===== src/rtl/bulb_pkg.sv =====
// Shared definitions for the bulb output stages: thermometer level codes,
// duty limits and the level-to-quarters decoder.
package bulb_pkg;

    localparam logic [2:0] LVL_OFF  = 3'b000;
    localparam logic [2:0] LVL_1    = 3'b001;
    localparam logic [2:0] LVL_2    = 3'b011;
    localparam logic [2:0] LVL_FULL = 3'b111;

    localparam int DUTY_MAX = 4;

    typedef struct packed {
        logic       valid;
        logic [2:0] quarters;
    } lvl_dec_t;

    typedef enum logic [1:0] {
        STEP_HOLD = 2'd0,
        STEP_UP   = 2'd1,
        STEP_DOWN = 2'd2
    } step_dir_t;

    // Illegal codes return valid=0; quarters is then don't-care (driven 0).
    function automatic lvl_dec_t lvl_to_quarters(input logic [2:0] lvl);
        lvl_dec_t r_dec;
        r_dec = '{valid: 1'b1, quarters: 3'd0};
        case (lvl)
            LVL_OFF:  r_dec.quarters = 3'd0;
            LVL_1:    r_dec.quarters = 3'd1;
            LVL_2:    r_dec.quarters = 3'd2;
            LVL_FULL: r_dec.quarters = 3'(DUTY_MAX);
            default:  r_dec.valid    = 1'b0;
        endcase
        return r_dec;
    endfunction

endpackage


===== src/rtl/bulb_pwm_counter.sv =====
// Free-running PWM period counter 0..PERIOD-1 with a tick on the last count.
// Shared by the bulb output stages so every stage sees the same period phase.
module bulb_pwm_counter #(
    parameter int PERIOD = 16
) (
    input  logic                      clk,
    input  logic                      reset,
    output logic [$clog2(PERIOD)-1:0] o_cnt,
    output logic                      o_period_tick
);

    localparam int CW = $clog2(PERIOD);
    localparam logic [CW-1:0] LAST = CW'(PERIOD - 1);

    logic [CW-1:0] r_cnt;

    always_ff @(posedge clk) begin
        if (reset) begin
            r_cnt <= '0;
        end else if (r_cnt == LAST) begin
            r_cnt <= '0;
        end else begin
            r_cnt <= r_cnt + 1'b1;
        end
    end

    assign o_cnt         = r_cnt;
    assign o_period_tick = (r_cnt == LAST);

endmodule


===== src/rtl/bulb_pwm_driver.sv =====
// Bulb PWM driver: decodes the sequencer's thermometer level into a target duty
// and ramps the PWM duty toward it one quarter per RAMP_PERIODS whole periods.
module bulb_pwm_driver
    import bulb_pkg::*;
#(
    parameter int PERIOD       = 16,
    parameter int RAMP_PERIODS = 4
) (
    input  logic       clk,
    input  logic       reset,
    input  logic [2:0] level,
    output logic       pwm_out,
    output logic [2:0] duty,
    output logic       at_target,
    output logic       code_err
);

    localparam int CW = $clog2(PERIOD);
    localparam int MW = CW + 1;
    localparam int Q  = PERIOD / 4;
    localparam int RW = (RAMP_PERIODS > 1) ? $clog2(RAMP_PERIODS) : 1;

    localparam logic [RW-1:0] RC_LAST  = RW'(RAMP_PERIODS - 1);
    localparam logic [2:0]    DUTY_TOP = 3'(DUTY_MAX);
    localparam logic [MW-1:0] Q_M      = MW'(Q);

    logic [CW-1:0] w_cnt;
    logic          w_period_tick;
    lvl_dec_t      w_dec;
    step_dir_t     w_dir;
    logic [RW-1:0] w_rc_next;
    logic [2:0]    w_duty_next;
    logic [MW-1:0] w_thresh;
    logic          w_pwm_next;

    logic [2:0]    r_target;
    logic [2:0]    r_duty;
    logic [RW-1:0] r_rc;
    logic          r_pwm;
    logic          r_code_err;

    bulb_pwm_counter #(
        .PERIOD (PERIOD)
    ) u_counter (
        .clk           (clk),
        .reset         (reset),
        .o_cnt         (w_cnt),
        .o_period_tick (w_period_tick)
    );

    assign w_dec = lvl_to_quarters(level);

    always_ff @(posedge clk) begin
        if (reset) begin
            r_target   <= 3'd0;
            r_code_err <= 1'b0;
        end else begin
            if (w_dec.valid) begin
                r_target <= w_dec.quarters;
            end
            r_code_err <= ~w_dec.valid;
        end
    end

    // Direction is recomputed from the live target, so a mid-ramp target
    // change reverses or extends the ramp while rc keeps its progress.
    always_comb begin
        w_dir = STEP_HOLD;
        if (r_duty < r_target && r_duty < DUTY_TOP) begin
            w_dir = STEP_UP;
        end else if (r_duty > r_target && r_duty != 3'd0) begin
            w_dir = STEP_DOWN;
        end
    end

    always_comb begin
        w_rc_next   = r_rc;
        w_duty_next = r_duty;
        if (r_duty == r_target) begin
            w_rc_next = '0;
        end else if (w_period_tick) begin
            if (r_rc == RC_LAST) begin
                w_rc_next = '0;
                case (w_dir)
                    STEP_UP:   w_duty_next = r_duty + 3'd1;
                    STEP_DOWN: w_duty_next = r_duty - 3'd1;
                    default:   w_duty_next = r_duty;
                endcase
            end else begin
                w_rc_next = r_rc + 1'b1;
            end
        end
    end

    // duty only moves on the last cycle of a period, so each period is
    // drawn with a single duty value.
    always_ff @(posedge clk) begin
        if (reset) begin
            r_rc   <= '0;
            r_duty <= 3'd0;
        end else begin
            r_rc   <= w_rc_next;
            r_duty <= w_duty_next;
        end
    end

    assign w_thresh   = MW'(r_duty) * Q_M;
    assign w_pwm_next = ({1'b0, w_cnt} < w_thresh);

    always_ff @(posedge clk) begin
        if (reset) begin
            r_pwm <= 1'b0;
        end else begin
            r_pwm <= w_pwm_next;
        end
    end

    assign pwm_out   = r_pwm;
    assign duty      = r_duty;
    assign at_target = (r_duty == r_target);
    assign code_err  = r_code_err;

endmodule


===== config.mk =====
export PLATFORM = ihp-sg13g2
export DESIGN_NAME = bulb_pwm_driver
export DESIGN_NICKNAME = d
export VERILOG_FILES = /design/src/rtl/bulb_pkg.sv /design/src/rtl/bulb_pwm_counter.sv /design/src/rtl/bulb_pwm_driver.sv
export SDC_FILE = /design/constraint.sdc
export NUM_CORES = 1
export LEC_CHECK = 0
export BUFFER_PORTS_ARGS = -buffer_cell sg13g2_buf_2
export CAP_MARGIN = 20
export CORE_AREA = 25 25 88 91
export CTS_CLUSTER_DIAMETER = 150
export DETAILED_ROUTE_END_ITERATION = 10
export DIE_AREA = 0 0 113 116
export HOLD_SLACK_MARGIN = 0.02
export MAX_ROUTING_LAYER = Metal4
export SETUP_SLACK_MARGIN = 0.5
export SYNTH_ARGS = -nofsm -noshare
export SYNTH_HDL_FRONTEND = slang
export SYNTH_SLANG_ARGS = --single-unit

===== constraint.sdc =====
create_clock -name clk -period 1.75 [get_ports clk]
set_clock_uncertainty 0.1 [all_clocks]
set_input_delay 0.175 -clock clk [delete_from_list [all_inputs] [get_ports clk]]
set_output_delay 0.175 -clock clk [all_outputs]
set_load 0.005 [all_outputs]

==> impl_metrics.yaml, run 1 <==
status:
  status: "complete, no violations"
clock_tree:
  path_clk_slew_ns: 0.08
  clockBufferDepth: 2
  cts-root-buf: "buf_2"
  ctsHoldBuffers: 0
  clk_latency_ns: 0.18
  tritoncts: "built"
  htree_levels: 1
  cts_buffers: 3
  numClockSinks: 14
synth:
  syn_area_per_cell_um2: 16.2
  synth_seq_area_share_pct: 51.5
  ys_types: 23
  syn-cell-area_um2: 1330
  yosysMostFrequentCell: "dfrbpq_1"
  synth_seq_cells: 14
  synth_cells: 82
  ys.flop_type: "dfrbpq_1"
  yosysTopAreaCell: "dfrbpq_1"
  yosys-top-cells-area: "dfrbpq_1 52%, xnor2_1 5.4%, o21ai_1 4.8%"
  yosys_warnings: 1
  synthTopCellsByCount: "14 x dfrbpq_1, 8 x inv_1, 8 x nor2_1, 7 x o21ai_1, 6 x a21oi_1"
  synth_top_cell_area_share_pct: 51.5
grt:
  grt_max_degree: 9
  grt_pass1_vias: 612
  grt_use_total_pct: 3.28
  antenna_found_initial: 0
  overflow: 0
  grt_pass1_wl_um: 3480
timing:
  drv_fanout: 0
  rsz0062_at_grt: "yes"
  max_freq_mhz: 848
  drv_slew: 0
  post-route-period-util_pct: 67.4
  tightest_slew_ns: 0.175
  setup_tns_ns: 0
  maxSlewHeadroom_pct: 93.0
  worst_slack_ns: 0.570
  period_needed_ns: 1.18
  hold_violations: 0
  setup_violations: 0
critical_path:
  setup.worst_path.start: "duty[2]"
  r2r-end: "duty[1]"
  critPathBufInv: 1
  crit_fanout: 5
  required_ns: 1.72
  reg2reg_from: "duty[2]"
  crit_arrival_ns: 1.15
  cpMostUsedCell: "nand4_1"
  end_kind: "flip-flop"
  ff2ff_path_depth: 6
  slowest_stage: "dfrbpq_2"
  rrSetupSlack_ns: 0.57
  critPathLaunchType: "flip-flop"
  crit_family: "simple AND/OR/NAND/NOR gates"
  worstPathCellList: "nand2b_2 > nand4_1 > nand4_1 > buf_4 > a221oi_1 > mux2_1"
  crit_type: "flip-flop to flip-flop"
  cpPeakStageDelay_ns: 0.23
die:
  io_pins: 11
  die_area_um2: 13100
  die_x_um: 113
  num_tap_cells: 0
  fp-row-count: 17
  initial_core_util_pct: 33.2
  fp.coreArea_um2: 4010
  die_h_um: 116
worst_hold_path:
  hold_path_class: "input port to flip-flop"
  hp-start: "reset"
  holdPathStages: 2
  min_to: "duty[0]"
placement:
  portBuffers: 10
  place_hpwl_um: 1680
  dp_slack_ns: 0.451
  globalplace.congestion: 0.589
drt:
  route.metal4.wl_um: 53
  drc_errors: 0
  drt_iter0_markers: 41
  drt-total-wl_um: 2360
  vias: 653
  wl_metal2_um: 1300
  drtAntennaViolNets: 0
  drt_first_pass_iters: 4
  wl_metal3_um: 1010
  via_per_inst: 5.27
  post_drt_wl_per_cell_um: 19.0
pwr:
  peakVddDrop_uv: 2430
  p_leak_uw: 0.149
  powerDensity_nw_per_um2: 346
layout:
  ff_latch_area_um2: 700
  syn_to_final_growth_pct: 27.0
  layout-drive-gt1-share_pct: 21.8
  multi_input_area_um2: 593
  fill_cells: 263
  nets: 131
  antenna_cells: 0
run:
  drv_cap: 0
## flip-flops by register name, summed over array words and instances, names as in the netlist
| signal | count |
|---|---|
| pwm_out | 1 |
| r_rc | 2 |
| duty | 3 |
| r_target | 3 |
| u_counter.o_cnt | 4 |
| code_err | 1 |
## timing repair
action / 4_1_cts / 5_1_grt
gates cloned: 0 / 0
setup endpoints to repair: 4 / 4
pin swaps: 1 / 3
gates resized for setup: 1 / 9
setup buffers: 1 / 15
## power breakdown
group	internal, µW	total [µW]	switching, µW
Combinational	18.7	41.5	22.8
Sequential	441	445	4.13
Clock	34.7	98.9	64.1
Total	494	585	91.0
## layout by cell type (no fill, tap or decap), types with 4 or more instances in the layout
cell type / netlist / final
dfrbpq_1: 14 / 6
nand2_1: 4 / 4
nor3_1: 4 / 4
buf_2: 0 / 14
o21ai_1: 7 / 7
nor2b_1: 5 / 5
dfrbpq_2: 0 / 8
inv_1: 8 / 7
xnor2_1: 5 / 5
tiehi: 1 / 14
buf_1: 1 / 15
nor2_1: 8 / 8
a21oi_1: 6 / 6
## worst max-delay path by stage
stage | endpoint | depth (start not counted)
floorplan | duty[1] | 5
global placement | duty[1] | 5
detailed placement | duty[1] | 5
CTS | at_target | 4
global route | duty[1] | 6
finish | duty[1] | 6
## cell families after synthesis
family                    count (synthesis)  synth area share, %
AOI/OAI and AO/OA                        15                 10.8
other                                     1                0.545
DFF                                      14                 51.5
and+or+nand+nor                          34                 23.0
muxes                                     2                 2.72
buffers and inverters                     9                 3.81
xor gates and xnor gates                  7                 7.63
## final cells by class
class                   instances  area share, %
inverters                       8           2.68
flip-flops and latches         14           41.4
clock buffers                   3           1.61
multi-input cells              58           35.1
tie cells                      14           6.01
repair buffers                 27           13.2
## routing by layer
layer	up-vias	GRT usage [%]	share of wire, %
Metal5	-	-	0
Metal4	0	0	2.2
Metal3	16	3.84	43
Metal1	355	-	-
Metal2	282	5.87	55
## through the flow
stage	hold WS (ns)	cell area [µm²]	instances	utilization (%)	power, µW
global placement	0.183	1520	105	37.8	486
detailed placement	0.195	1520	105	37.8	487
CTS	0.0673	1560	109	38.9	578
global route	0.0648	1690	124	42.2	605
finish	0.0717	1690	124	42.2	585
floorplan	0.128	1430	95	-	474
Power figures use the tool's default switching activity.
==> run 2: changes to the inputs <==
--- a/config.mk
+++ b/config.mk
@@ -5,6 +5,7 @@
 export SDC_FILE = /design/constraint.sdc
 export NUM_CORES = 1
 export LEC_CHECK = 0
+export ABC_AREA = 1
 export BUFFER_PORTS_ARGS = -buffer_cell sg13g2_buf_2
 export CAP_MARGIN = 20
 export CORE_AREA = 25 25 88 91
==> constraint.sdc (replaced) <==
create_clock -name clk -period 1.1 [get_ports clk]
set_clock_uncertainty 0.1 [all_clocks]
set_input_delay 0.11 -clock clk [delete_from_list [all_inputs] [get_ports clk]]
set_output_delay 0.11 -clock clk [all_outputs]
set_load 0.005 [all_outputs]
==> impl_metrics.yaml, run 2 <==
die:
  die_area_um2: 13100
  die_h_um: 116
  die_x_um: 113
  num_tap_cells: 0
  initial_core_util_pct: 34.5
  fp-row-count: 17
  fp.coreArea_um2: 4010
  io_pins: 11
synth:
  synth_seq_area_share_pct: 49.5
  synth-simple-area-share_pct: 37.4
  synth_cells: 98
  yosysMostFrequentCell: "nand2_1"
  ys_types: 17
  yosysTopAreaCell: "dfrbpq_1"
  yosys.area_share.xor_xnor_pct: 0
  synth_top_cell_area_share_pct: 49.5
  yosys-top-cells-area: "dfrbpq_1 50%, nand2_1 13%, nor2_1 4.7%"
  synthTopCellsByCount: "25 x nand2_1, 14 x dfrbpq_1, 9 x inv_1, 9 x nor2_1, 7 x nand3_1"
  synth_seq_cells: 14
  muxShareOfSynthArea_pct: 0
  synth_compound_area_share_pct: 6.42
  synth_comb_area_leader: "simple AND/OR/NAND/NOR gates"
  yosys_warnings: 1
  syn_area_per_cell_um2: 14.1
  syn-cell-area_um2: 1380
  ys.flop_type: "dfrbpq_1"
layout:
  layout_common_cells: "43 x buf_1, 24 x buf_2, 16 x nand2_2"
  fill_cells: 218
  largest_register_ff_count: 4
  layout-drive-gt1-share_pct: 38.5
  nets: 188
  final_cells: 182
  syn_to_final_growth_pct: 59.4
  antenna_cells: 0
  final_common_cell: "buf_1"
critical_path:
  reg2reg_from: "duty[0]"
  critPathLaunchType: "flip-flop"
  setup.worst_path.start: "duty[0]"
  crit_fanout: 4
  crit_type: "flip-flop to flip-flop"
  end_kind: "flip-flop"
  crit_arrival_ns: 1.21
  required_ns: 1.07
grt:
  antenna_found_initial: 0
  grt_pass1_vias: 864
  gr-usage-metal2_pct: 9.32
  grt_pass1_wl_um: 5060
  grt_max_degree: 9
  use_metal3_pct: 4.54
  use_metal4_pct: 0.211
  grt_use_total_pct: 4.68
  busiest_layer: "Metal2"
  overflow: 0
timing:
  setup_violations: 7
  hold_violations: 0
  drv_slew: 0
  worst_slack_ns: -0.149
  period_needed_ns: 1.25
  drv_fanout: 0
  post-route-period-util_pct: 114
  maxSlewHeadroom_pct: 92.8
  setup_tns_ns: -0.657
  max_freq_mhz: 801
  tightest_slew_ns: 0.180
  rsz0062_at_grt: "yes"
placement:
  dp_slack_ns: -0.0154
  portBuffers: 10
  place_hpwl_um: 1810
  globalplace.congestion: 0.592
  placed_cells: 128
drt:
  drt-total-wl_um: 3450
  post_drt_wl_per_cell_um: 19.0
  drt_first_pass_iters: 4
  vias: 904
  drc_errors: 0
  drtAntennaViolNets: 0
  via_per_inst: 4.97
  drt_iter0_markers: 81
status:
  status: "finished with violations"
  violations: "negative setup slack"
pwr:
  switching_power_uw: 159
  p_leak_uw: 0.127
  powerDensity_nw_per_um2: 432
  p_clk_share_pct: 18.0
  p_sw_share_pct: 16.7
  peakVddDrop_uv: 2500
  p_int_uw: 793
  pwr-share-comb_pct: 8.2
  p_seq_share_pct: 73.9
clock_tree:
  htree_levels: 1
  tritoncts: "built"
  path_clk_slew_ns: 0.08
  cts-root-buf: "buf_2"
  clockBufferDepth: 2
  numClockSinks: 14
  clk_latency_ns: 0.18
  cts_buffers: 3
run:
  drv_cap: 0
worst_hold_path:
  hp-start: "reset"
  hold_path_class: "input port to flip-flop"
==> run 2: cells by family (layout without fill, tap and decap cells) <==
family / Yosys count / count (layout)
AO/OA/AOI/OAI: 9 / 9
AND/OR/NAND/NOR: 61 / 61
buffers and inverters: 13 / 84
other: 1 / 14
flip-flops: 14 / 14
==> run 2: repair_timing <==
item	in CTS	in global routing
resized for setup	15	25
setup buffers	38	12
hold endpoints to repair	3	3
pin swaps	11	9
endpoints found under the setup margin	15	18
==> run 2: layout make-up <==
type | count | area, µm² | area share (%)
multi-input combinational | 70 | 691 | 31.3
sequential | 14 | 697 | 31.6
inverter | 13 | 92.5 | 4.19
clock buffer | 4 | 34.5 | 1.56
timing repair buffer | 67 | 590 | 26.7
tie | 14 | 102 | 4.61
==> run 2: worst max-delay path, stage by stage (launching register included) <==
cell and delay (ns):
dfrbpq_2 0.24, inv_4 0.04, nand2_2 0.04, nand3_1 0.18, buf_1 0.12, nand2_2 0.05
nand3_1 0.08, nand2_1 0.08, nand2_2 0.07, nand2_2 0.05, nor2b_2 0.10
==> run 2: through the flow <==
stage               total power (µW)  util (%)  instance area [µm²]  hold slack [ns]
floorplan                        755         -                 1500           0.0627
global placement                 775      41.0                 1640            0.158
detailed placement               777      41.0                 1640            0.165
CTS                              944      49.9                 2000          0.00587
global route                     982      55.0                 2210          0.00319
finish                           952      55.0                 2210          0.00718
==> run 2: final timing paths <==
check,to,slack (ns),depth (start not counted)
setup reg to reg,duty[2],-0.15,10
hold reg to reg,r_rc[1],0.24,2
hold / removal,pwm_out,0.007,2
setup / recovery,duty[2],-0.15,10
==> run 2: power groups by stage <==
| stage | Sequential (µW) | Clock [µW] | Combinational, µW |
|---|---|---|---|
| 6_report | 704 | 171 | 77.6 |
| 5_1_grt | 701 | 194 | 86.5 |
| 4_1_cts | 701 | 177 | 65.6 |
| 3_5_place_dp | 719 | 0 | 58.2 |
| 3_3_place_gp | 719 | 0 | 56.6 |
| 2_1_floorplan | 718 | 0 | 37.0 |
==> run 2: per-layer routing <==
metal,vias to the layer above,wire length (µm)
Metal3,39,1100
Metal1,472,-
Metal5,-,0
Metal2,393,2080
Metal4,0,269
==> run 3: changes to the inputs <==
--- a/config.mk
+++ b/config.mk
@@ -6,7 +6,7 @@
 export NUM_CORES = 1
 export LEC_CHECK = 0
 export ABC_AREA = 1
-export BUFFER_PORTS_ARGS = -buffer_cell sg13g2_buf_2
+export BUFFER_PORTS_ARGS = -buffer_cell sg13g2_buf_4
 export CAP_MARGIN = 20
 export CORE_AREA = 25 25 88 91
 export CTS_CLUSTER_DIAMETER = 150
==> impl_metrics.yaml, run 3 (synthesized netlist as in run 2, its figures left out) <==
layout:
  final_common_cell: "nand2_1"
  layout_common_cells: "16 x nand2_1, 14 x nand2_2, 14 x tiehi"
  layout-drive-gt1-share_pct: 48.6
  finalCoreUtilization_pct: 51.0
  largest_register_ff_count: 4
  nets: 154
  antenna_cells: 0
  syn_to_final_growth_pct: 47.8
die:
  initial_core_util_pct: 34.5
  die_area_um2: 13100
  fp.coreArea_um2: 4010
  io_pins: 11
  die_x_um: 113
  fp-row-count: 17
  num_tap_cells: 0
  die_h_um: 116
critical_path:
  worstPathCellList: "nand2_2 > inv_4 > nand2_2 > nor2_2 > nand2_2 > nor2_2 > nand2_2 > nor2b_2 > nand2_1 > nand2_1 > nor2b_2"
  required_ns: 1.06
  cpPeakStageDelay_ns: 0.22
  crit_family: "simple AND/OR/NAND/NOR gates"
  crit_fanout: 4
  cpMostUsedCell: "nand2_2"
  critPathLaunchType: "flip-flop"
  crit_type: "flip-flop to flip-flop"
  slowest_stage: "dfrbpq_2"
  crit_arrival_ns: 1.09
  end_kind: "flip-flop"
  critPathBufInv: 1
clock_tree:
  tritoncts: "built"
  clk_latency_ns: 0.18
  numClockSinks: 14
  clockBufferDepth: 2
  cts_buffers: 3
  path_clk_slew_ns: 0.08
  cts-root-buf: "buf_2"
  htree_levels: 1
drt:
  wl_metal2_um: 1670
  post_drt_wl_per_cell_um: 19.0
  vias: 758
  drc_errors: 0
  wl_metal3_um: 1010
  drt_first_pass_iters: 4
  drt-total-wl_um: 2810
  drtAntennaViolNets: 0
  route.metal4.wl_um: 131
  drt_iter0_markers: 50
  via_per_inst: 5.12
timing:
  drv_fanout: 0
  hold_violations: 5
  tightest_slew_ns: 0.153
  holdWs_ns: -0.0223
  rsz0062_at_grt: "yes"
  worst_slack_ns: -0.0287
  setup_violations: 3
  post-route-period-util_pct: 103
  max_freq_mhz: 886
  period_needed_ns: 1.13
  maxSlewHeadroom_pct: 93.9
  drv_slew: 0
  setup_tns_ns: -0.0595
pwr:
  p_leak_uw: 0.131
  powerDensity_nw_per_um2: 471
  peakVddDrop_uv: 3050
placement:
  portBuffers: 10
  globalplace.congestion: 0.593
  place_hpwl_um: 1890
status:
  violations: "negative hold slack, negative setup slack"
  status: "finished with violations"
grt:
  grt_use_total_pct: 3.82
  grt_pass1_vias: 721
  grt_max_degree: 9
  antenna_found_initial: 0
  overflow: 0
  grt_pass1_wl_um: 4120
run:
  drv_cap: 0
worst_hold_path:
  hold_path_class: "input port to flip-flop"
[run 3: cell count changes in the layout (fill, tap and decap cells not counted), sizes merged]
cell,previous run,this run
buf,71,37
[run 3: worst paths after layout]
path	endpoint	depth (start not counted)	slack, ns	from
min reg2reg	u_counter.o_cnt[0]	1	0.18	u_counter.o_cnt[0]
max	duty[2]	11	-0.03	u_counter.o_cnt[0]
min	pwm_out	2	-0.02	reset
max reg2reg	duty[2]	11	-0.03	u_counter.o_cnt[0]
[run 3: layout make-up]
cell class                 count  area, µm²
sequential                    14        702
timing repair buffer          33        414
tie                           14        102
multi-input combinational     70        697
fill                         254       1960
inverter                      13       98.0
clock buffer                   4       34.5
[run 3: worst register-to-register path, stage by stage (launching register included)]
cell and delay (ns):
dfrbpq_2 0.22, nand2_2 0.07, inv_4 0.04, nand2_2 0.05
nor2_2 0.08, nand2_2 0.06, nor2_2 0.07, nand2_2 0.06
nor2b_2 0.08, nand2_1 0.07, nand2_1 0.04, nor2b_2 0.09
[run 3: what timing repair did]
item                                    in CTS  in global routing
endpoints found under the setup margin      15                 18
setup buffers                                7                  8
pin swaps                                    2                  9
hold endpoints to repair                     5                  6
resized for setup                           12                 33
[run 3: metal layers]
| layer | GRT usage, % | vias up | share of wire, % |
|---|---|---|---|
| Metal5 | - | - | 0 |
| Metal4 | 0.105 | 0 | 4.7 |
| Metal3 | 4.09 | 24 | 36 |
| Metal2 | 7.21 | 327 | 59 |
| Metal1 | - | 407 | - |
[run 3: per-stage QoR]
step / std cells / power (µW) / worst slack [ns] / area [µm²]
4_1_cts: 140 / 958 / -0.0145 / 1850
3_5_place_dp: 129 / 783 / 0.00815 / 1700
5_1_grt: 148 / 1000 / -0.131 / 2050
2_1_floorplan: 111 / 755 / 0.0630 / 1500
6_report: 148 / 964 / -0.0287 / 2050
3_3_place_gp: 129 / 781 / 0.0249 / 1700
[run 3: power breakdown]
group | internal (µW) | switching (µW)
Clock | 65.1 | 104
Combinational | 41.7 | 45.8
Sequential | 699 | 7.43
